The PDK used here is IHP SG13G2 with a modified .lib file: the timing, capacitance and power values were changed, while the .lef, .gds and wire RC files are unchanged. All results below are for the modified .lib, and differ from what the original PDK gives.

[src/rtl/player_pkg.sv]
// Shared types and default timing constants for the player life-cycle logic.
package player_pkg;

    typedef enum logic [2:0] {
        IDLE      = 3'd0,
        PLAYING   = 3'd1,
        EXPLODING = 3'd2,
        RESPAWN   = 3'd3,
        GAME_OVER = 3'd4
    } player_state_t;

    // Defaults, also used by the sprite drawer so animations stay in step.
    localparam int DEF_EXPLODE_FRAMES = 32;
    localparam int DEF_INVULN_FRAMES  = 120;
    localparam int DEF_BLINK_FRAMES   = 8;

    // Bits needed to hold max(a, b) - 1, never less than one bit.
    function automatic int cnt_width(input int a, input int b);
        int m;
        m = (a > b) ? a : b;
        return (m > 1) ? $clog2(m) : 1;
    endfunction

endpackage

[src/rtl/player_life_ctrl_frame_timer.sv]
// Counts startOfFrame pulses up to N-1; done flags the last frame in the
// same cycle as its startOfFrame pulse.
module frame_timer #(
    parameter int N = 4,
    parameter int W = 2
) (
    input  logic         clk,
    input  logic         rst,
    input  logic         clear_i,
    input  logic         sof_i,
    output logic [W-1:0] count_o,
    output logic         done_o
);

    logic [W-1:0] count_q, count_d;

    assign done_o  = sof_i && (count_q == W'(N - 1));
    assign count_o = count_q;

    // Next count: clear wins, otherwise advance per frame and wrap after N-1.
    always_comb begin
        count_d = count_q;
        if (clear_i)     count_d = '0;
        else if (done_o) count_d = '0;
        else if (sof_i)  count_d = count_q + W'(1);
    end

    // Counter register.
    always_ff @(posedge clk) begin
        if (rst) count_q <= '0;
        else     count_q <= count_d;
    end

endmodule

[src/rtl/player_life_ctrl.sv]
// Player life-cycle FSM: hit -> explosion -> respawn/invulnerability or
// game over, with registered pulse and level outputs.
module player_life_ctrl
    import player_pkg::*;
#(
    parameter int EXPLODE_FRAMES = DEF_EXPLODE_FRAMES,
    parameter int INVULN_FRAMES  = DEF_INVULN_FRAMES,
    parameter int BLINK_FRAMES   = DEF_BLINK_FRAMES
) (
    input  logic       clk,
    input  logic       rst,
    input  logic       start,
    input  logic       hit,
    input  logic       startOfFrame,
    input  logic [2:0] lives_left,
    output logic       explosion,
    output logic       game_over,
    output logic       new_game,
    output logic       respawn,
    output logic       exploding,
    output logic       invulnerable,
    output logic       player_visible
);

    localparam int CNT_W = cnt_width(EXPLODE_FRAMES, INVULN_FRAMES);

    player_state_t state_q, state_d;
    logic          state_chg;
    logic [CNT_W-1:0] exp_cnt, inv_cnt, frame_cnt, frame_cnt_nx;
    logic          exp_done, inv_done;
    logic          explosion_d, new_game_d, respawn_d, visible_d;
    logic          explosion_q, game_over_q, new_game_q, respawn_q;
    logic          exploding_q, invulnerable_q, visible_q;

    // Every state change restarts the frame count at 0.
    assign state_chg = (state_d != state_q);

    frame_timer #(.N(EXPLODE_FRAMES), .W(CNT_W)) u_exp_tmr (
        .clk     (clk),
        .rst     (rst),
        .clear_i (state_chg),
        .sof_i   (startOfFrame),
        .count_o (exp_cnt),
        .done_o  (exp_done)
    );

    frame_timer #(.N(INVULN_FRAMES), .W(CNT_W)) u_inv_tmr (
        .clk     (clk),
        .rst     (rst),
        .clear_i (state_chg),
        .sof_i   (startOfFrame),
        .count_o (inv_cnt),
        .done_o  (inv_done)
    );

    // The registered visibility needs the count as it will be after this edge.
    assign frame_cnt    = (state_q == RESPAWN) ? inv_cnt : exp_cnt;
    assign frame_cnt_nx = state_chg    ? '0 :
                          startOfFrame ? frame_cnt + CNT_W'(1) : frame_cnt;

    // Next state and one-cycle pulse requests.
    always_comb begin
        state_d     = state_q;
        explosion_d = 1'b0;
        new_game_d  = 1'b0;
        respawn_d   = 1'b0;
        case (state_q)
            IDLE, GAME_OVER: begin
                if (start) begin
                    new_game_d = 1'b1;
                    state_d    = PLAYING;
                end
            end
            PLAYING: begin
                if (hit) begin
                    explosion_d = 1'b1;
                    state_d     = EXPLODING;
                end else if (lives_left == 3'd0 && !new_game_q) begin
                    // While new_game is on the wire the lives counter has not
                    // reloaded yet, so a zero here is stale.
                    state_d = GAME_OVER;
                end
            end
            EXPLODING: begin
                if (exp_done) begin
                    if (lives_left == 3'd0) begin
                        state_d = GAME_OVER;
                    end else begin
                        respawn_d = 1'b1;
                        state_d   = RESPAWN;
                    end
                end
            end
            RESPAWN: begin
                if (inv_done) state_d = PLAYING;
            end
            default: state_d = IDLE;
        endcase
    end

    // Sprite enable: solid while playing, blinking during invulnerability.
    always_comb begin
        visible_d = 1'b0;
        if (state_d == PLAYING)
            visible_d = 1'b1;
        else if (state_d == RESPAWN)
            visible_d = ((frame_cnt_nx & CNT_W'(BLINK_FRAMES)) == '0);
    end

    // State and output registers; reset drops any in-flight pulse.
    always_ff @(posedge clk) begin
        if (rst) begin
            state_q        <= IDLE;
            explosion_q    <= 1'b0;
            game_over_q    <= 1'b0;
            new_game_q     <= 1'b0;
            respawn_q      <= 1'b0;
            exploding_q    <= 1'b0;
            invulnerable_q <= 1'b0;
            visible_q      <= 1'b0;
        end else begin
            state_q        <= state_d;
            explosion_q    <= explosion_d;
            game_over_q    <= (state_d == GAME_OVER);
            new_game_q     <= new_game_d;
            respawn_q      <= respawn_d;
            exploding_q    <= (state_d == EXPLODING);
            invulnerable_q <= (state_d == RESPAWN);
            visible_q      <= visible_d;
        end
    end

    assign explosion      = explosion_q;
    assign game_over      = game_over_q;
    assign new_game       = new_game_q;
    assign respawn        = respawn_q;
    assign exploding      = exploding_q;
    assign invulnerable   = invulnerable_q;
    assign player_visible = visible_q;

endmodule
[config.mk]
export PLATFORM = ihp-sg13g2
export DESIGN_NAME = player_life_ctrl
export DESIGN_NICKNAME = d
export VERILOG_FILES = /design/src/rtl/player_pkg.sv /design/src/rtl/player_life_ctrl_frame_timer.sv /design/src/rtl/player_life_ctrl.sv
export SDC_FILE = /design/constraint.sdc
export NUM_CORES = 1
export LEC_CHECK = 0
export BUFFER_PORTS_ARGS = -buffer_cell sg13g2_buf_2
export CAP_MARGIN = 20
export CORE_ASPECT_RATIO = 0.75
export CORE_UTILIZATION = 41
export CTS_BUF_LIST = sg13g2_buf_2
export DETAILED_ROUTE_END_ITERATION = 16
export LIB_FILES = /design/modified/sg13g2_stdcell_typ_1p20V_25C.lib
export PLACE_DENSITY = 0.64
export SYNTH_ARGS = -nofsm -noshare
export SYNTH_HDL_FRONTEND = slang
export SYNTH_SLANG_ARGS = --single-unit
[constraint.sdc]
create_clock -name clk -period 2.1 [get_ports clk]
set_clock_uncertainty 0.05 [all_clocks]
set_input_delay 0.105 -clock clk [delete_from_list [all_inputs] [get_ports clk]]
set_output_delay 0.105 -clock clk [all_outputs]
set_load 0.005 [all_outputs]
[ihp-sg13g2_excerpts/config.mk]
# Excerpt of ihp-sg13g2/config.mk
# A value set with ?= is a default, which the design's own settings replace.
export DONT_USE_CELLS += \
sg13g2_lgcp_1 \
sg13g2_sighold \
sg13g2_slgcp_1 \
sg13g2_dfrbp_2
export CORE_MARGIN ?= 17.5
export PLACE_DENSITY ?= 0.65
export MIN_ROUTING_LAYER    ?= Metal2
export MAX_ROUTING_LAYER    ?= Metal5
[ihp-sg13g2_excerpts/tech.lef]
# Excerpt of ihp-sg13g2/lef/sg13g2_tech.lef
LAYER Metal2
  TYPE ROUTING ;
  DIRECTION VERTICAL ;
  PITCH 0.48 ;
  WIDTH 0.20 ;
END Metal2
LAYER Metal3
  TYPE ROUTING ;
  DIRECTION HORIZONTAL ;
  PITCH 0.42 ;
  WIDTH 0.20 ;
END Metal3
LAYER Metal4
  TYPE ROUTING ;
  DIRECTION VERTICAL ;
  PITCH 0.48 ;
  WIDTH 0.20 ;
END Metal4
LAYER Metal5
  TYPE ROUTING ;
  DIRECTION HORIZONTAL ;
  PITCH 0.42 ;
  WIDTH 0.20 ;
END Metal5
# Excerpt of ihp-sg13g2/lef/sg13g2_stdcell.lef
SITE CoreSite
  CLASS CORE ;
  SIZE 0.48 BY 3.78 ;
END CoreSite
[ihp-sg13g2_excerpts/setRC.tcl]
# Excerpt of ihp-sg13g2/setRC.tcl
# Resistance in kohm and capacitance in pF, per um of wire. Final timing uses extracted values instead.
set_layer_rc -layer Metal2 -resistance 2.53519E-03 -capacitance 1.69121E-04
set_layer_rc -layer Metal3 -resistance 1.54329E-03 -capacitance 1.82832E-04
set_layer_rc -layer Metal4 -resistance 6.31424E-04 -capacitance 1.66454E-04
set_layer_rc -layer Metal5 -resistance 6.84051E-04 -capacitance 8.57431E-05
set_wire_rc -signal -resistance 2.07259E-03 -capacitance 1.73072E-04
set_wire_rc -clock -resistance 2.48603E-03 -capacitance 1.44812E-04
[ihp-sg13g2_excerpts/modified/cells.lib]
/* modified .lib: these are not the original PDK's values */
/* Excerpt of the modified library that the flow read. It holds, for a selection of cell families,
   the type with the most instances after synthesis of run 1. Some cells of the worst setup path
   after synthesis of run 1 are included. Delay tables are given for some arcs of that path, cut to
   the rows and columns near its slews and loads. Where several tables fit an arc's edges, the
   slowest sets its delay; tables that set no delay on this path are left out. The other tables are
   samples, cut to their first index points. Other cells, attributes and tables are omitted. */
/* /design/modified/sg13g2_stdcell_typ_1p20V_25C.lib (modified) */
library (sg13g2_stdcell_typ_1p20V_25C) {
  delay_model : table_lookup;
  capacitive_load_unit (1,pf);
  leakage_power_unit : "1pW";
  time_unit : "1ns";
  voltage_unit : "1V";
  nom_voltage : 1.2;
  power_lut_template (POWER_7x7ds1) {
    variable_1 : input_transition_time;
    variable_2 : total_output_net_capacitance;
  }
  lu_table_template (TIMING_DELAY_7x7ds1) {
    variable_1 : input_net_transition;
    variable_2 : total_output_net_capacitance;
  }
  power_lut_template (passive_POWER_7x1ds1) {
    variable_1 : input_transition_time;
  }
  cell (sg13g2_a221oi_1) {
    area : 14.5152;
    pin (Y) {
      direction : "output";
      function : "!((A1*A2)+(B1*B2)+C1)";
      timing () {
        related_pin : "A2";
        timing_sense : negative_unate;
        timing_type : combinational;
        when : "(A1 * B1 * !B2 * !C1)";
        cell_rise (TIMING_DELAY_7x7ds1) {
          index_1 ("0.0186, 0.0966, 0.174");
          index_2 ("0.001, 0.0234");
          values ( \
            "0.0948968, 0.254623", \
            "0.11911, 0.279842", \
            "0.13556, 0.298578" \
          );
        }
      }
    }
    pin (A1) {
      direction : "input";
      capacitance : 0.00240291;
      rise_capacitance : 0.00238241;
      fall_capacitance : 0.0024234;
    }
    pin (A2) {
      direction : "input";
      capacitance : 0.002432;
      rise_capacitance : 0.00247112;
      fall_capacitance : 0.00239289;
    }
    pin (B1) {
      direction : "input";
      capacitance : 0.00236887;
      rise_capacitance : 0.00236213;
      fall_capacitance : 0.00237561;
    }
    pin (B2) {
      direction : "input";
      capacitance : 0.00244668;
      rise_capacitance : 0.00249905;
      fall_capacitance : 0.00239431;
    }
    pin (C1) {
      direction : "input";
      capacitance : 0.00231328;
      rise_capacitance : 0.00237603;
      fall_capacitance : 0.00225053;
    }
  }
  cell (sg13g2_a22oi_1) {
    area : 10.8486;
    cell_leakage_power : 87.485;
    pin (Y) {
      direction : "output";
      function : "!((A1*A2)+(B1*B2))";
    }
    pin (A1) {
      direction : "input";
      capacitance : 0.00251392;
      rise_capacitance : 0.00249526;
      fall_capacitance : 0.00253259;
    }
    pin (A2) {
      direction : "input";
      capacitance : 0.00250751;
      rise_capacitance : 0.00254912;
      fall_capacitance : 0.00246591;
    }
    pin (B1) {
      direction : "input";
      capacitance : 0.00246067;
      rise_capacitance : 0.00257179;
      fall_capacitance : 0.00234957;
    }
    pin (B2) {
      direction : "input";
      capacitance : 0.00244247;
      rise_capacitance : 0.00249382;
      fall_capacitance : 0.00239112;
    }
  }
  cell (sg13g2_and2_1) {
    area : 9.072;
    cell_leakage_power : 115.592;
    pin (X) {
      direction : "output";
      function : "(A*B)";
    }
    pin (A) {
      direction : "input";
      capacitance : 0.00259341;
      rise_capacitance : 0.00259526;
      fall_capacitance : 0.00259155;
    }
    pin (B) {
      direction : "input";
      capacitance : 0.00258684;
      rise_capacitance : 0.00264129;
      fall_capacitance : 0.00253239;
    }
  }
  cell (sg13g2_and4_1) {
    area : 14.5152;
    pin (X) {
      direction : "output";
      function : "(A*B*C*D)";
      timing () {
        related_pin : "B";
        timing_sense : positive_unate;
        timing_type : combinational;
        cell_rise (TIMING_DELAY_7x7ds1) {
          index_1 ("0.0186, 0.0966, 0.174");
          index_2 ("0.001, 0.0234");
          values ( \
            "0.139065, 0.229769", \
            "0.17118, 0.262194", \
            "0.19681, 0.289417" \
          );
        }
      }
    }
    pin (A) {
      direction : "input";
      capacitance : 0.00241717;
      rise_capacitance : 0.00240353;
      fall_capacitance : 0.0024308;
    }
    pin (B) {
      direction : "input";
      capacitance : 0.00254571;
      rise_capacitance : 0.00258087;
      fall_capacitance : 0.00251054;
    }
    pin (C) {
      direction : "input";
      capacitance : 0.00254101;
      rise_capacitance : 0.00258567;
      fall_capacitance : 0.00249636;
    }
    pin (D) {
      direction : "input";
      capacitance : 0.00254913;
      rise_capacitance : 0.00260342;
      fall_capacitance : 0.00249484;
    }
  }
  cell (sg13g2_buf_16) {
    area : 45.36;
    cell_leakage_power : 803.526;
    pin (X) {
      direction : "output";
      function : "A";
      timing () {
        related_pin : "A";
        timing_sense : positive_unate;
        timing_type : combinational;
        cell_rise (TIMING_DELAY_7x7ds1) {
          index_1 ("0.0186, 0.0966");
          index_2 ("0.001, 0.3744");
          values ( \
            "0.0531711, 0.123445", \
            "0.0889295, 0.160337" \
          );
        }
      }
    }
    pin (A) {
      direction : "input";
      capacitance : 0.0209714;
      rise_capacitance : 0.021323;
      fall_capacitance : 0.0206197;
    }
  }
  cell (sg13g2_buf_4) {
    area : 14.5152;
    pin (X) {
      direction : "output";
      function : "A";
      timing () {
        related_pin : "A";
        timing_sense : positive_unate;
        timing_type : combinational;
        cell_rise (TIMING_DELAY_7x7ds1) {
          index_1 ("0.0186, 0.0966");
          index_2 ("0.001, 0.0936");
          values ( \
            "0.0673196, 0.139148", \
            "0.106934, 0.179886" \
          );
        }
      }
    }
    pin (A) {
      direction : "input";
      capacitance : 0.00455364;
      rise_capacitance : 0.00474682;
      fall_capacitance : 0.00436049;
    }
  }
  cell (sg13g2_dfrbpq_1) {
    area : 48.9888;
    cell_leakage_power : 275.679;
    pin (Q) {
      direction : "output";
      function : "IQ";
      timing () {
        related_pin : "CLK";
        timing_sense : non_unate;
        timing_type : rising_edge;
        cell_rise (TIMING_DELAY_7x7ds1) {
          index_1 ("0.0186, 0.0966");
          index_2 ("0.001, 0.0234");
          values ( \
            "0.118797, 0.168383", \
            "0.147351, 0.197374" \
          );
        }
      }
    }
    pin (CLK) {
      direction : "input";
      capacitance : 0.00229883;
      rise_capacitance : 0.00246456;
      fall_capacitance : 0.00210549;
      internal_power () {
        rise_power (passive_POWER_7x1ds1) {
          index_1 ("0.0186, 0.0966, 0.174");
          values ( \
            "0.00850604, 0.00820859, 0.00822891" \
          );
        }
      }
    }
    pin (D) {
      direction : "input";
      capacitance : 0.00117828;
      rise_capacitance : 0.00116991;
      fall_capacitance : 0.00118667;
    }
    pin (RESET_B) {
      direction : "input";
      capacitance : 0.00422193;
      rise_capacitance : 0.00423017;
      fall_capacitance : 0.00421506;
    }
    ff (IQ,IQN) {
      clear : "RESET_B'";
      clocked_on : "CLK";
      next_state : "D";
    }
  }
  cell (sg13g2_inv_1) {
    area : 5.4432;
    cell_leakage_power : 52.2927;
    pin (Y) {
      direction : "output";
      function : "!(A)";
      timing () {
        related_pin : "A";
        timing_sense : negative_unate;
        timing_type : combinational;
        cell_rise (TIMING_DELAY_7x7ds1) {
          index_1 ("0.0186, 0.0966, 0.174");
          index_2 ("0.001, 0.0234");
          values ( \
            "0.0183026, 0.0755582", \
            "0.0354517, 0.113367", \
            "0.0440188, 0.143317" \
          );
        }
      }
    }
    pin (A) {
      direction : "input";
      capacitance : 0.00326889;
      rise_capacitance : 0.00332789;
      fall_capacitance : 0.00320991;
    }
  }
  cell (sg13g2_nand2_1) {
    area : 7.2576;
    cell_leakage_power : 43.0602;
    pin (Y) {
      direction : "output";
      function : "!(A*B)";
      internal_power () {
        related_pin : "B";
        rise_power (POWER_7x7ds1) {
          index_1 ("0.0186, 0.0966, 0.174");
          index_2 ("0.001, 0.0234");
          values ( \
            "0.00120843, 0.00129983", \
            "0.00111393, 0.0012155", \
            "0.001186, 0.0011773" \
          );
        }
      }
    }
    pin (A) {
      direction : "input";
      capacitance : 0.00230874;
      rise_capacitance : 0.00234211;
      fall_capacitance : 0.00227538;
    }
    pin (B) {
      direction : "input";
      capacitance : 0.0023825;
      rise_capacitance : 0.00247682;
      fall_capacitance : 0.00228816;
    }
  }
  cell (sg13g2_nand4_1) {
    area : 10.8864;
    pin (Y) {
      direction : "output";
      function : "!(A*B*C*D)";
      timing () {
        related_pin : "C";
        timing_sense : negative_unate;
        timing_type : combinational;
        cell_fall (TIMING_DELAY_7x7ds1) {
          index_1 ("0.0186, 0.0966");
          index_2 ("0.001, 0.0234");
          values ( \
            "0.0633518, 0.205691", \
            "0.083872, 0.229682" \
          );
        }
      }
    }
    pin (A) {
      direction : "input";
      capacitance : 0.00229682;
      rise_capacitance : 0.00232198;
      fall_capacitance : 0.00227166;
    }
    pin (B) {
      direction : "input";
      capacitance : 0.00240827;
      rise_capacitance : 0.00248558;
      fall_capacitance : 0.00233095;
    }
    pin (C) {
      direction : "input";
      capacitance : 0.00242326;
      rise_capacitance : 0.00251074;
      fall_capacitance : 0.00233578;
    }
    pin (D) {
      direction : "input";
      capacitance : 0.00239947;
      rise_capacitance : 0.00249702;
      fall_capacitance : 0.00230194;
    }
  }
  cell (sg13g2_nor2_1) {
    area : 7.2576;
    cell_leakage_power : 39.8033;
    pin (Y) {
      direction : "output";
      function : "!(A+B)";
    }
    pin (A) {
      direction : "input";
      capacitance : 0.00304068;
      rise_capacitance : 0.00301218;
      fall_capacitance : 0.00306918;
    }
    pin (B) {
      direction : "input";
      capacitance : 0.00291906;
      rise_capacitance : 0.00299277;
      fall_capacitance : 0.00284534;
    }
  }
  cell (sg13g2_nor2_2) {
    area : 10.8864;
    pin (Y) {
      direction : "output";
      function : "!(A+B)";
      timing () {
        related_pin : "A";
        timing_sense : negative_unate;
        timing_type : combinational;
        cell_fall (TIMING_DELAY_7x7ds1) {
          index_1 ("0.0186, 0.0966");
          index_2 ("0.001, 0.0234, 0.039");
          values ( \
            "0.024827, 0.0533577, 0.0718103", \
            "0.0513344, 0.0965643, 0.119375" \
          );
        }
      }
    }
    pin (A) {
      direction : "input";
      capacitance : 0.00580332;
      rise_capacitance : 0.0057576;
      fall_capacitance : 0.00584904;
    }
    pin (B) {
      direction : "input";
      capacitance : 0.00560432;
      rise_capacitance : 0.00575112;
      fall_capacitance : 0.00545751;
    }
  }
  cell (sg13g2_o21ai_1) {
    area : 9.072;
    cell_leakage_power : 105.111;
    pin (Y) {
      direction : "output";
      function : "!((A1+A2)*B1)";
      timing () {
        related_pin : "A1";
        timing_sense : negative_unate;
        timing_type : combinational;
        cell_rise (TIMING_DELAY_7x7ds1) {
          index_1 ("0.0186, 0.0966");
          index_2 ("0.001, 0.0234");
          values ( \
            "0.043447, 0.145358", \
            "0.0619764, 0.166421" \
          );
        }
      }
    }
    pin (A1) {
      direction : "input";
      capacitance : 0.00418072;
      rise_capacitance : 0.00429558;
      fall_capacitance : 0.00406586;
    }
    pin (A2) {
      direction : "input";
      capacitance : 0.00414234;
      rise_capacitance : 0.00437415;
      fall_capacitance : 0.00391054;
    }
    pin (B1) {
      direction : "input";
      capacitance : 0.00397994;
      rise_capacitance : 0.00409153;
      fall_capacitance : 0.00386835;
    }
  }
  cell (sg13g2_or3_1) {
    area : 12.7008;
    cell_leakage_power : 80.4692;
    pin (X) {
      direction : "output";
      function : "(A+B+C)";
      timing () {
        related_pin : "A";
        timing_sense : positive_unate;
        timing_type : combinational;
        cell_rise (TIMING_DELAY_7x7ds1) {
          index_1 ("0.0186, 0.0966");
          index_2 ("0.001, 0.0234");
          values ( \
            "0.0574552, 0.117655", \
            "0.0938434, 0.154395" \
          );
        }
      }
    }
    pin (A) {
      direction : "input";
      capacitance : 0.00254235;
      rise_capacitance : 0.00255271;
      fall_capacitance : 0.00253199;
    }
    pin (B) {
      direction : "input";
      capacitance : 0.00247708;
      rise_capacitance : 0.00251309;
      fall_capacitance : 0.00244106;
    }
    pin (C) {
      direction : "input";
      capacitance : 0.00235502;
      rise_capacitance : 0.0024494;
      fall_capacitance : 0.00226064;
    }
  }
  cell (sg13g2_tiehi) {
    area : 7.2576;
    cell_leakage_power : 46.4529;
    pin (L_HI) {
      direction : "output";
      function : "1";
    }
  }
  cell (sg13g2_xor2_1) {
    area : 14.5152;
    cell_leakage_power : 103.498;
    pin (X) {
      direction : "output";
      function : "(A^B)";
      timing () {
        related_pin : "A";
        timing_sense : non_unate;
        timing_type : combinational;
        cell_rise (TIMING_DELAY_7x7ds1) {
          index_1 ("0.0186, 0.0966");
          index_2 ("0.001, 0.0234, 0.039");
          values ( \
            "0.0557899, 0.181134, 0.266981", \
            "0.0829726, 0.212579, 0.298706" \
          );
        }
      }
      internal_power () {
        related_pin : "B";
        rise_power (POWER_7x7ds1) {
          index_1 ("0.0186, 0.0966");
          index_2 ("0.001, 0.0234, 0.039");
          values ( \
            "0.00445293, 0.00419055, 0.0040549", \
            "0.00401624, 0.00398145, 0.00389381" \
          );
        }
      }
    }
    pin (A) {
      direction : "input";
      capacitance : 0.00488348;
      rise_capacitance : 0.0049416;
      fall_capacitance : 0.00482535;
    }
    pin (B) {
      direction : "input";
      capacitance : 0.00436527;
      rise_capacitance : 0.00443425;
      fall_capacitance : 0.00429628;
    }
  }
}
(results with the modified .lib)
; Yosys cells after proc, flatten, opt, wreduce, memory -nomap -nowiden
; Cells that the tools add are included.
[word_totals]
register_bits = 24
elab_cells = 56
latch_bits = 0
output_inout_bits = 7
input_bits = 8
n_memories = 0
rom_bits = 0
ramBits = 0
[op_classes]
magnitude_cmp = 0
eq_ne = 11
multipliers = 0
n_bitwise = 4
div = 0
addsub = 3
reduce_logical = 13
mux = 15
shift = 0
[op_table]
columns = cell, n
row1 = $mux W3, 6
row2 = $add A7 B1 Y7 const B, 2
row3 = $eq A3 B2 Y1 const B, 4
row4 = $mux W4, 3
row5 = $pmux W3 S4, 1
row6 = $reduce_or A3 Y1, 3
row7 = $eq A7 B5 Y1 const B, 1
row8 = $eq A7 B7 Y1 const B, 1
row9 = $logic_not A7 Y1, 1
row10 = $eq A3 B1 Y1 const B, 2
row11 = $eq A3 B3 Y1 const B, 2
row12 = $logic_not A3 Y1, 2
row13 = $reduce_or A2 Y1, 3
row14 = $mux W1, 5
row15 = $add A4 B1 Y4 const B, 1
row16 = $not A1 Y1, 4
row17 = $logic_and A1 B1 Y1, 3
row18 = $ne A3 B3 Y1, 1
row19 = $logic_not A1 Y1, 1

; Depth between registers and ports, before layout
; Gate-level depths: netlist of run 1.
[logic_depth]
ltp_word = 10
ltp_mapped = 8
depth_no_buf = 5

; Cells and area by module
; From an unflattened synthesis of run 1, not the netlist that was laid out.
[unflattened]
hier_cells = 135
hier_area_um2 = 2235.3
[by_module_without_submodules]
columns = mod, seq_area_each_um2, area_each_um2, instances, cells_each
row1 = player_life_ctrl, 440.9, 923.5, 1, 58
row2 = frame_timer at u_inv_tmr, 342.9, 662.3, 1, 40
row3 = frame_timer at u_exp_tmr, 342.9, 649.6, 1, 37

; Least setup slack after synthesis of run 1
; No wires, ideal clock.
[synth_timing]
path_type = flip-flop to flip-flop
start = reg u_exp_tmr.count_q[0], in the netlist u_exp_tmr.count_o[0]
end = reg u_exp_tmr.count_q[0], in the netlist u_exp_tmr.count_o[0]
stages_incl_launch_ff = 8
arrival_ps = 848
required_ps = 1960
setup_ps = 90
path_buffers = 2
path_slack_ps = 1112
synth_period_minus_slack_ps = 988
path_cell_list = dfrbpq_1 > and4_1 > nand4_1 > a221oi_1 > nand3b_1 > buf_4 > buf_16 > nor2_2
[synth_via]
elab_chain_cells = 6
elab_cells_between_ends = 7
cone_classes = add/sub: 1 / eq/ne: 2 / mux: 2 / reduce/logical: 2
[synth_rtl]
columns = element, line
row1 = start: declaration, player_life_ctrl_frame_timer.sv:15  ; logic [W-1:0] count_q, count_d;
row2 = start signal: assignment, player_life_ctrl_frame_timer.sv:31  ; else count_q <= count_d;
row3 = $eq A7 B5 Y1, player_life_ctrl_frame_timer.sv:17  ; assign done_o = sof_i && (count_q == W'(N - 1));
row4 = $logic_and A1 B1 Y1, player_life_ctrl_frame_timer.sv:17
row5 = $mux W3, player_life_ctrl.sv:85  ; if (exp_done) begin
row6 = $pmux W3 S4, player_life_ctrl.sv:67  ; case (state_q)
row7 = $ne A3 B3 Y1, player_life_ctrl.sv:36  ; assign state_chg = (state_d != state_q);
row8 = $reduce_or A3 Y1 (no line), n/a
; Parallel ways exist; a longest one is shown, timed or not.
; A chain may end at the register's enable or synchronous reset.

; Final worst setup path of run 1
[layout_timing]
start = reg state_q[1]
end = reg u_exp_tmr.count_q[4], in the netlist u_exp_tmr.count_o[4]
[layout_via]
elab_chain_cells = 5
elab_cells_between_ends = 14
cone_classes = eq/ne: 5 / mux: 6 / reduce/logical: 3
[layout_rtl]
columns = element, line
row1 = start: declaration, player_life_ctrl.sv:27  ; player_state_t state_q, state_d;
row2 = start signal: assignment, player_life_ctrl.sv:122  ; state_q <= state_d;
row3 = "$eq A3 B3 Y1, or another cell as far along", player_life_ctrl.sv:67
row4 = $reduce_or A2 Y1 / $mux W3 (equally long branches), "player_life_ctrl.sv:67, player_life_ctrl.sv:75"
row5 = $pmux W3 S4, player_life_ctrl.sv:67
row6 = $ne A3 B3 Y1 *, player_life_ctrl.sv:36
row7 = $reduce_or A3 Y1 (no line) *, n/a
; Every way passes the cells marked *; elsewhere a longest branch is shown, timed or not.

; Use of the excerpt's cells after synthesis of run 1
[synth_cells_by_type]
columns = lib_cell, n, area_um2
row1 = dfrbpq_1, 23, 1126.7
row2 = nand2_1, 10, 72.6
row3 = nor2_1, 10, 72.6
row4 = xor2_1, 9, 130.6
row5 = nor2_2, 8, 87.1
row6 = and2_1, 4, 36.3
row7 = o21ai_1, 4, 36.3
row8 = nand4_1, 3, 32.7
row9 = a22oi_1, 3, 32.5
row10 = inv_1, 3, 16.3
row11 = a221oi_1, 2, 29.0
row12 = and4_1, 2, 29.0
row13 = buf_16, 1, 45.4
row14 = buf_4, 1, 14.5
row15 = or3_1, 1, 12.7
row16 = tiehi, 1, 7.3
row17 = types not in the excerpt (14), 44, 455.4
row18 = total, 129, 2237.0

; Worst setup path after synthesis of run 1, arc by arc
; No wires, ideal clock.
[synth_path_start]
path_type = flip-flop to flip-flop
launch_clock_arrival_ns = 0.0000
[synth_path_arcs]
columns = lib_cell, pins, edge_in_out, input_transition_ns, fanout, load_pF, arc_delay_ns, out_arrival_ns
row1 = dfrbpq_1, CLK -> Q, rise -> rise, 0.0000, 6, 0.0169, 0.1470, 0.1470
row2 = and4_1, B -> X, rise -> rise, 0.0593, 3, 0.0075, 0.1821, 0.3291
row3 = nand4_1, C -> Y, rise -> fall, 0.0612, 3, 0.0072, 0.1141, 0.4433
row4 = a221oi_1, A2 -> Y, fall -> rise, 0.1005, 1, 0.0018, 0.1257, 0.5690
row5 = nand3b_1, A_N -> Y, rise -> rise, 0.0754, 1, 0.0048, 0.0721, 0.6411
row6 = buf_4, A -> X, rise -> rise, 0.0374, 5, 0.0334, 0.1021, 0.7432
row7 = buf_16, A -> X, rise -> rise, 0.0479, 10, 0.0566, 0.0771, 0.8203
row8 = nor2_2, A -> Y, rise -> fall, 0.0277, 1, 0.0012, 0.0282, 0.8485
[synth_capture]
arrival_ns = 0.8485
required_ns = 1.9600
path_slack_ns = 1.1115

(results with the modified .lib)
==> reports/results.ini, run 1 <==
[sta]
finalCritPeriodShare = 0.630
setup_viol = 0
max_freq_mhz = 756
rsz0062_at_grt = no
relSlewSlack = 0.898
tns_ps = 0
drv_fanout = 0
drv_slew = 0
worstMarginPinSlew_ps = 256
hold_viol = 0
period_needed_ps = 1320

[worst_setup_path]
r2r_start = state_q[1]$_SDFF_PP0_
critPathLaunch = state_q[1]$_SDFF_PP0_
critPathTopFamily = simple AND/OR/NAND/NOR gates
crit_path_start_kind = flop
path_class = flop to flop
crit_chain = buf_1 -> nand2b_1 -> nor2_1 -> a221oi_1 -> nand3b_1 -> buf_1 -> nor2_1
end_kind = flop
crit_path_max_fanout = 8
cp_num_buf_inv = 2
cpMaxStageDelayCell = nand3b_1
cp_data_required_time_ps = 2150
arrival_ps = 1370
cpPeakStageDelay_ps = 250

[floorplan]
core_sq_um = 5140
die_w_um = 120
die_area_sq_um = 11900
die_y_um = 99.0
initial_core_util = 0.435
num_rows = 16
pin_count = 15
tap_cells = 0

[power]
leakagePower_nw = 130
p_per_area_nw_per_um2 = 262
irDropWorstVdd_v = 0.00142

[min_path]
hold_class = input pin to flop
min_from = rst

[layout]
area_growth_pct = 13.1
fin_area_sq_um = 2530
n_antenna_cell = 0
nets = 180
mostFrequentLayoutCells = dfrbpq_1, tiehi, buf_2, nor2_1, nand2_1
layout-drive-gt1-share = 0.175

[clock_tree]
cts_max_level = 2
clk_latency_ps = 200
cts-root-buf = buf_2
cts_sinks = 23
cts_tree = built
clk_path_buf_depth = 2
cts-resized-gates = 0
numCtsBuffers = 5
ctsHoldBuffers = 0
post-cts-setup-buffers = 0
clkSlewWorstSetupHoldPaths_ps = 60

[route]
drtIter0Drc = 95
via_per_inst = 5.51
firstDrtPassIters = 4
ant_nets = 0
drc = 0
wl_um = 3360
wl_per_cell_um = 19.6
dr_total_vias = 942

[placed_design]
place_congestion = 0.475
io_buffers = 14
place_area_sq_um = 2480
dpl.hpwl_um = 2580

[logic_synthesis]
yosysWarnings = 1
synthFlopType = dfrbpq_1
syn-cell-area_sq_um = 2240
ys_ff_latch = 23
yosysUniqueCellTypes = 30
postSynthCellCount = 129
avgSynthCellArea_sq_um = 17.3
seq_area_frac_synth = 0.504

[grt]
gr-total-overflow = 0
grt_pass1_wl_um = 5520
grt_max_degree = 9
antenna_found_initial = 0
grt_usage = 0.0432
grt_pass1_vias = 1001

[status]
status = complete, no violations

[run]
drv_cap = 0

## cell usage after synthesis (all sizes together), types with 4 or more instances
cell    count  area [sq um]
o21ai       4          36.3
xor2        9           131
nor2b       5          49.0
nand2      10          72.6
nor3        9          81.6
xnor2       4          58.1
and2        4          36.3
nand3       7          63.5
dfrbpq     23          1130
nor2       18           160
a21oi       4          41.7
nand2b      5          45.4
## metal layers
metal	wire length, um	part of all wire	global-route usage
Metal5	0	0	0
Metal4	55	0.016	0
Metal3	1500	0.45	0.0682
Metal2	1800	0.54	0.110
## final timing paths
| path | cells past startpoint | endpoint | slack (ps) |
|---|---|---|---|
| worst min register to register | 2 | u_exp_tmr.count_o[5]$_SDFFE_PP0P_ | 220 |
| worst max register to register | 7 | u_exp_tmr.count_o[4]$_SDFFE_PP0P_ | 780 |
| worst min-delay path | 2 | state_q[2]$_SDFF_PP0_ | 30 |
| worst max-delay path | 7 | u_exp_tmr.count_o[4]$_SDFFE_PP0P_ | 780 |
## per-stage QoR
stage / util / hold WS (ps) / cells / worst slack, ps / power, mW
final: 0.493 / 27.1 / 171 / 778 / 0.663
after CTS: 0.493 / 15.6 / 171 / 770 / 0.668
after global routing: 0.493 / 0.761 / 171 / 672 / 0.694
after detailed placement: 0.482 / 206 / 165 / 671 / 0.528
after global placement: 0.482 / 204 / 165 / 719 / 0.527
after floorplan: - / 103 / 151 / 1110 / 0.517
## sequential cells by signal, summed over array words and instances (netlist names)
name               flops
exploding              1
state_q                3
u_exp_tmr.count_o      7
u_inv_tmr.count_o      7
respawn                1
explosion              1
player_visible         1
invulnerable           1
new_game               1
## logic make-up after synthesis
kind of cell	synth area share
flip-flops	0.504
AO/OA/AOI/OAI	0.0681
buffers and inverters	0.0381
other	0.00324
XOR/XNOR	0.0844
AND/OR/NAND/NOR	0.303
## final cells by class
| class | count | area, sq um |
|---|---|---|
| Fill cell | 299 | 2610 |
| Sequential cell | 23 | 1130 |
| Multi-Input combinational cell | 99 | 1020 |
| Tie cell | 23 | 167 |
| Timing Repair Buffer | 17 | 149 |
| Clock buffer | 6 | 54.4 |
| Inverter | 3 | 16.3 |
## power breakdown
group / internal [mW] / switching, mW
Clock: 0.0554 / 0.0858
Sequential: 0.465 / 0.00644
Combinational: 0.0172 / 0.0323
Note: power is estimated with default switching activity, not from simulation.
==> run 2, diff against run 1 <==
--- a/config.mk
+++ b/config.mk
@@ -12,7 +12,7 @@
 export CTS_BUF_LIST = sg13g2_buf_2
 export DETAILED_ROUTE_END_ITERATION = 16
 export LIB_FILES = /design/modified/sg13g2_stdcell_typ_1p20V_25C.lib
-export PLACE_DENSITY = 0.64
+export PLACE_DENSITY = 0.66
 export SYNTH_ARGS = -nofsm -noshare
 export SYNTH_HDL_FRONTEND = slang
 export SYNTH_SLANG_ARGS = --single-unit
==> constraint.sdc (replaced) <==
create_clock -name clk -period 1.1 [get_ports clk]
set_clock_uncertainty 0.05 [all_clocks]
set_input_delay 0.055 -clock clk [delete_from_list [all_inputs] [get_ports clk]]
set_output_delay 0.055 -clock clk [all_outputs]
set_load 0.005 [all_outputs]
(results with the modified .lib)
==> reports/results.ini, run 2 (synthesis results as in run 1) <==
[power]
total_power_mw = 1.29  ; +95%
leakagePower_nw = 123  ; -5.8%
combPwrFrac = 0.090  ; +0.015
internal_power_mw = 1.05  ; +94%
swShare = 0.190  ; +0.00208
p_clk_frac = 0.211  ; -0.002
p_seq_frac = 0.699  ; -0.013
irDropWorstVdd_v = 0.00233  ; +64%
p_per_area_nw_per_um2 = 482  ; +84%
p_switching_mw = 0.245  ; +97%

[floorplan]
tap_cells = 0  ; unchanged
core_sq_um = 5140  ; unchanged
die_area_sq_um = 11900  ; unchanged
initial_core_util = 0.435  ; unchanged
die_w_um = 120  ; unchanged
die_y_um = 99.0  ; unchanged
pin_count = 15  ; unchanged
num_rows = 16  ; unchanged

[worst_setup_path]
cpPeakStageDelay_ps = 190  ; -60 ps
cp_data_required_time_ps = 1160  ; -990 ps
cpMaxStageDelayCell = and4_1
crit_cells = 6  ; -1
end_kind = flop
cp_num_buf_inv = 1  ; -1
r2r_cells = 6  ; -1
critPathTopFamily = simple AND/OR/NAND/NOR gates
arrival_ps = 1100  ; -270 ps
reg2reg_slack_ps = 60  ; -720 ps
crit_path_start_kind = flop
path_class = flop to flop
crit_chain = and4_1 -> nand4_1 -> a221oi_1 -> nand3b_1 -> buf_4 -> nor3_1
crit_path_max_fanout = 6  ; -2

[route]
wl_um = 3560  ; +6.0%
wl_per_cell_um = 19.7  ; +0.13%
ant_nets = 0  ; unchanged
firstDrtPassIters = 4  ; unchanged
drc = 0  ; unchanged
dr_total_vias = 988  ; +4.9%
via_per_inst = 5.46  ; -0.91%
drtIter0Drc = 60  ; -37%

[sta]
drv_fanout = 0  ; unchanged
max_freq_mhz = 962  ; +27%
rsz0062_at_grt = no
setup_slack_ps = 60.2  ; -717 ps
relSlewSlack = 0.920  ; +0.0217
period_needed_ps = 1040  ; -283 ps
tns_ps = 0  ; unchanged
drv_slew = 0  ; unchanged
setup_viol = 0  ; unchanged
finalCritPeriodShare = 0.945  ; +0.316
worstMarginPinSlew_ps = 202  ; -54.3 ps
hold_viol = 0  ; unchanged

[clock_tree]
cts-root-buf = buf_2
cts_sinks = 23  ; unchanged
clk_latency_ps = 190  ; about the same
cts_max_level = 2  ; unchanged
cts_tree = built
numCtsBuffers = 5  ; unchanged
clk_path_buf_depth = 2  ; unchanged
clkSlewWorstSetupHoldPaths_ps = 70  ; about the same

[placed_design]
dpl.hpwl_um = 2750  ; +6.4%
io_buffers = 14  ; unchanged
dpl_worst_slack_ps = 26.4  ; -645 ps
place_congestion = 0.486  ; +2.3%
place_area_sq_um = 2520  ; +1.8%

[status]
status = complete, no violations

[grt]
antenna_found_initial = 0  ; unchanged
grt_pass1_vias = 1015  ; +1.4%
grt_usage = 0.0446  ; +0.00140
grt_pass1_wl_um = 5800  ; +5.2%
grt_max_degree = 9  ; unchanged
gr-total-overflow = 0  ; unchanged

[layout]
fin_area_sq_um = 2680  ; +5.9%
nets = 190  ; +5.6%
area_growth_pct = 19.8
final_common_cell = tiehi
n_antenna_cell = 0  ; unchanged
layout-drive-gt1-share = 0.215  ; +0.0400
mostFrequentLayoutCells = tiehi, buf_2, dfrbpq_1, nand2_1

[min_path]
worstHoldPathCells = 4  ; +2
hold_class = input pin to flop

[run]
drv_cap = 0  ; unchanged

## run 2: metrics by stage
stage / utilization / hold slack [ps] / instances
6_report: 0.522 / 37.5 / 181
5_1_grt: 0.522 / 40.1 / 181
4_1_cts: 0.511 / 27.7 / 177
3_5_place_dp: 0.491 / 166 / 168
3_3_place_gp: 0.491 / 172 / 168
2_1_floorplan: - / 52.6 / 151
## run 2: final timing paths
| path | endpoint | startpoint |
|---|---|---|
| worst min register to register | u_exp_tmr.count_o[5]$_SDFFE_PP0P_ | u_exp_tmr.count_o[5]$_SDFFE_PP0P_ |
| worst min-delay path | state_q[2]$_SDFF_PP0_ | start |
| worst max-delay path | u_inv_tmr.count_o[6]$_SDFFE_PP0P_ | u_exp_tmr.count_o[2]$_SDFFE_PP0P_ |
| worst max register to register | u_inv_tmr.count_o[6]$_SDFFE_PP0P_ | u_exp_tmr.count_o[2]$_SDFFE_PP0P_ |
## run 2: timing repair
action                                 4_1_cts  5_1_grt
endpoints found under the hold margin        5        0
hold buffers                                 3        0
setup endpoints to repair                    0       14
setup buffers                                0        4
gates resized for setup                      0        7
## run 2: area by class of cell
| cell class | instances | area [sq um] |
|---|---|---|
| Inverter | 3 | 16.3 |
| Timing Repair Buffer | 27 | 272 |
| Multi-Input combinational cell | 99 | 1040 |
| Sequential cell | 23 | 1130 |
| Fill cell | 301 | 2460 |
| Tie cell | 23 | 167 |
| Clock buffer | 6 | 54.4 |
## run 2: worst min-delay path, cell delays in order
cell     delay [ps]
buf_2            60
nor3_1           40
a22oi_1          60
nor2_1           40
## run 2: metal layers
| metal | wire length [um] | global-route usage | share of wire | vias to the layer above |
|---|---|---|---|---|
| Metal5 | 0 | 0 | 0 | - |
| Metal4 | 58 | 0 | 0.016 | 0 |
| Metal3 | 1630 | 0.0746 | 0.46 | 11 |
| Metal2 | 1870 | 0.108 | 0.53 | 434 |
| Metal1 | - | - | - | 543 |
## run 2: power by group through the flow
stage	registers, mW	logic [mW]	clock network [mW]
2_1_floorplan	0.914	0.0735	0
3_3_place_gp	0.916	0.102	0
3_5_place_dp	0.917	0.103	0
4_1_cts	0.900	0.111	0.287
5_1_grt	0.901	0.130	0.323
6_report	0.903	0.117	0.272
==> run 3, diff against run 2 <==
--- a/config.mk
+++ b/config.mk
@@ -5,7 +5,7 @@
 export SDC_FILE = /design/constraint.sdc
 export NUM_CORES = 1
 export LEC_CHECK = 0
-export BUFFER_PORTS_ARGS = -buffer_cell sg13g2_buf_2
+export BUFFER_PORTS_ARGS = -buffer_cell sg13g2_buf_4
 export CAP_MARGIN = 20
 export CORE_ASPECT_RATIO = 0.75
 export CORE_UTILIZATION = 41
(results with the modified .lib)
==> reports/results.ini, run 3 (synthesis results as in run 1) <==
[grt]
grt_max_degree = 9  ; unchanged
grt_pass1_vias = 980  ; -3.4%
grt_usage = 0.0465  ; +0.00184
gr-total-overflow = 0  ; unchanged
antenna_found_initial = 0  ; unchanged
grt_pass1_wl_um = 5930  ; +2.2%

[power]
p_per_area_nw_per_um2 = 470  ; -2.4%
irDropWorstVdd_v = 0.00686  ; +190%
leakagePower_nw = 119  ; -2.7%

[floorplan]
die_area_sq_um = 11900  ; unchanged
core_sq_um = 5140  ; unchanged
num_rows = 16  ; unchanged
die_y_um = 99.0  ; unchanged
die_w_um = 120  ; unchanged
tap_cells = 0  ; unchanged
initial_core_util = 0.435  ; unchanged
pin_count = 15  ; unchanged

[clock_tree]
cts_tree = built
clkSlewWorstSetupHoldPaths_ps = 70  ; about the same
clk_latency_ps = 200  ; about the same
cts_max_level = 2  ; unchanged
numCtsBuffers = 5  ; unchanged
cts_sinks = 23  ; unchanged
clk_path_buf_depth = 2  ; unchanged
cts-root-buf = buf_2

[route]
dr_total_vias = 991  ; +0.30%
via_per_inst = 5.45  ; -0.25%
drc = 0  ; unchanged
ant_nets = 0  ; unchanged
wl_um = 3740  ; +5.0%
drtIter0Drc = 70  ; +17%
firstDrtPassIters = 4  ; unchanged
wl_per_cell_um = 20.5  ; +4.5%

[worst_setup_path]
crit_path_start_kind = flop
crit_path_max_fanout = 8  ; +2
arrival_ps = 1140  ; +40 ps
cp_data_required_time_ps = 1170  ; about the same
end_kind = flop
path_class = flop to flop

[placed_design]
dpl.hpwl_um = 2820  ; +2.8%
dpl_worst_slack_ps = -17.9  ; -44.3 ps
placed_cells = 170  ; +1.2%
io_buffers = 14  ; unchanged
place_congestion = 0.476  ; -2.2%
place_area_sq_um = 2610  ; +3.4%

[layout]
layout-drive-gt1-share = 0.225  ; +0.00981
fin_area_sq_um = 2770  ; +3.3%
n_antenna_cell = 0  ; unchanged
area_growth_pct = 23.8
finalNonFillerCells = 182  ; +0.55%
mostFrequentLayoutCells = tiehi, dfrbpq_1, buf_4, nand2_1
final_common_cell = tiehi
nets = 191  ; +0.53%

[sta]
drv_slew = 0  ; unchanged
relSlewSlack = 0.935  ; +0.0158
drv_fanout = 0  ; unchanged
setup_slack_ps = 27.8  ; -32.4 ps
finalCritPeriodShare = 0.975  ; +0.0295
rsz0062_at_grt = yes
hold_viol = 0  ; unchanged
max_freq_mhz = 933  ; -3.0%
worstMarginPinSlew_ps = 162  ; -39.6 ps
period_needed_ps = 1070  ; +32.4 ps
setup_viol = 0  ; unchanged

[status]
status = complete, no violations

[run]
drv_cap = 0  ; unchanged

[min_path]
hold_class = input pin to flop

-- run 3: area by class of cell --
class	instances	area, sq um
clock buffers	6	54.4
multi-input cells	99	1050
flip-flops and latches	23	1130
fillers	303	2370
repair buffers	28	352
tie cells	23	167
inverters	3	16.3
-- run 3: metrics by stage --
step	setup TNS, ps	total power, mW	util	hold slack, ps
2_1_floorplan	0	0.988	-	52.6
3_3_place_gp	0	1.03	0.507	156
3_5_place_dp	-17.9	1.03	0.507	158
4_1_cts	0	1.31	0.531	21.5
5_1_grt	-612	1.36	0.539	26.9
6_report	0	1.30	0.539	38.3
-- run 3: worst paths after layout --
kind | from | end | slack (ps) | cells after the start
worst max-delay path | u_exp_tmr.count_o[0]$_SDFFE_PP0P_ | u_exp_tmr.count_o[4]$_SDFFE_PP0P_ | 30 | 7
worst min-delay path | startOfFrame | u_inv_tmr.count_o[0]$_SDFFE_PP0P_ | 40 | 3
worst max register to register | u_exp_tmr.count_o[0]$_SDFFE_PP0P_ | u_exp_tmr.count_o[4]$_SDFFE_PP0P_ | 30 | 7
worst min register to register | u_exp_tmr.count_o[5]$_SDFFE_PP0P_ | u_exp_tmr.count_o[5]$_SDFFE_PP0P_ | 210 | 2
-- run 3: per-layer routing --
metal / vias up / routed length (um) / global-route usage
Metal3: 25 / 1620 / 0.0773
Metal2: 424 / 1990 / 0.113
Metal1: 542 / - / -
Metal4: 0 / 132 / 0
Metal5: - / 0 / 0
-- run 3: where the power goes --
group	switching, mW	internal [mW]
combinational	0.0679	0.0594
sequential	0.0147	0.890
clock	0.165	0.106
-- run 3: worst max-delay path: stages, from the launching register on --
cell and delay (ps):
dfrbpq_2 170, and4_1 190, nand4_1 160, a221oi_1 130, nand3b_1 100, buf_2 90, buf_8 80, nor2_1 40
-- run 3: what timing repair did --
action / in CTS / in global routing
hold buffers: 3 / 0
endpoints found under the hold margin: 5 / 0
pin swaps: 0 / 11
endpoints found under the setup margin: 1 / 13
setup buffers: 2 / 1
resized for setup: 0 / 8
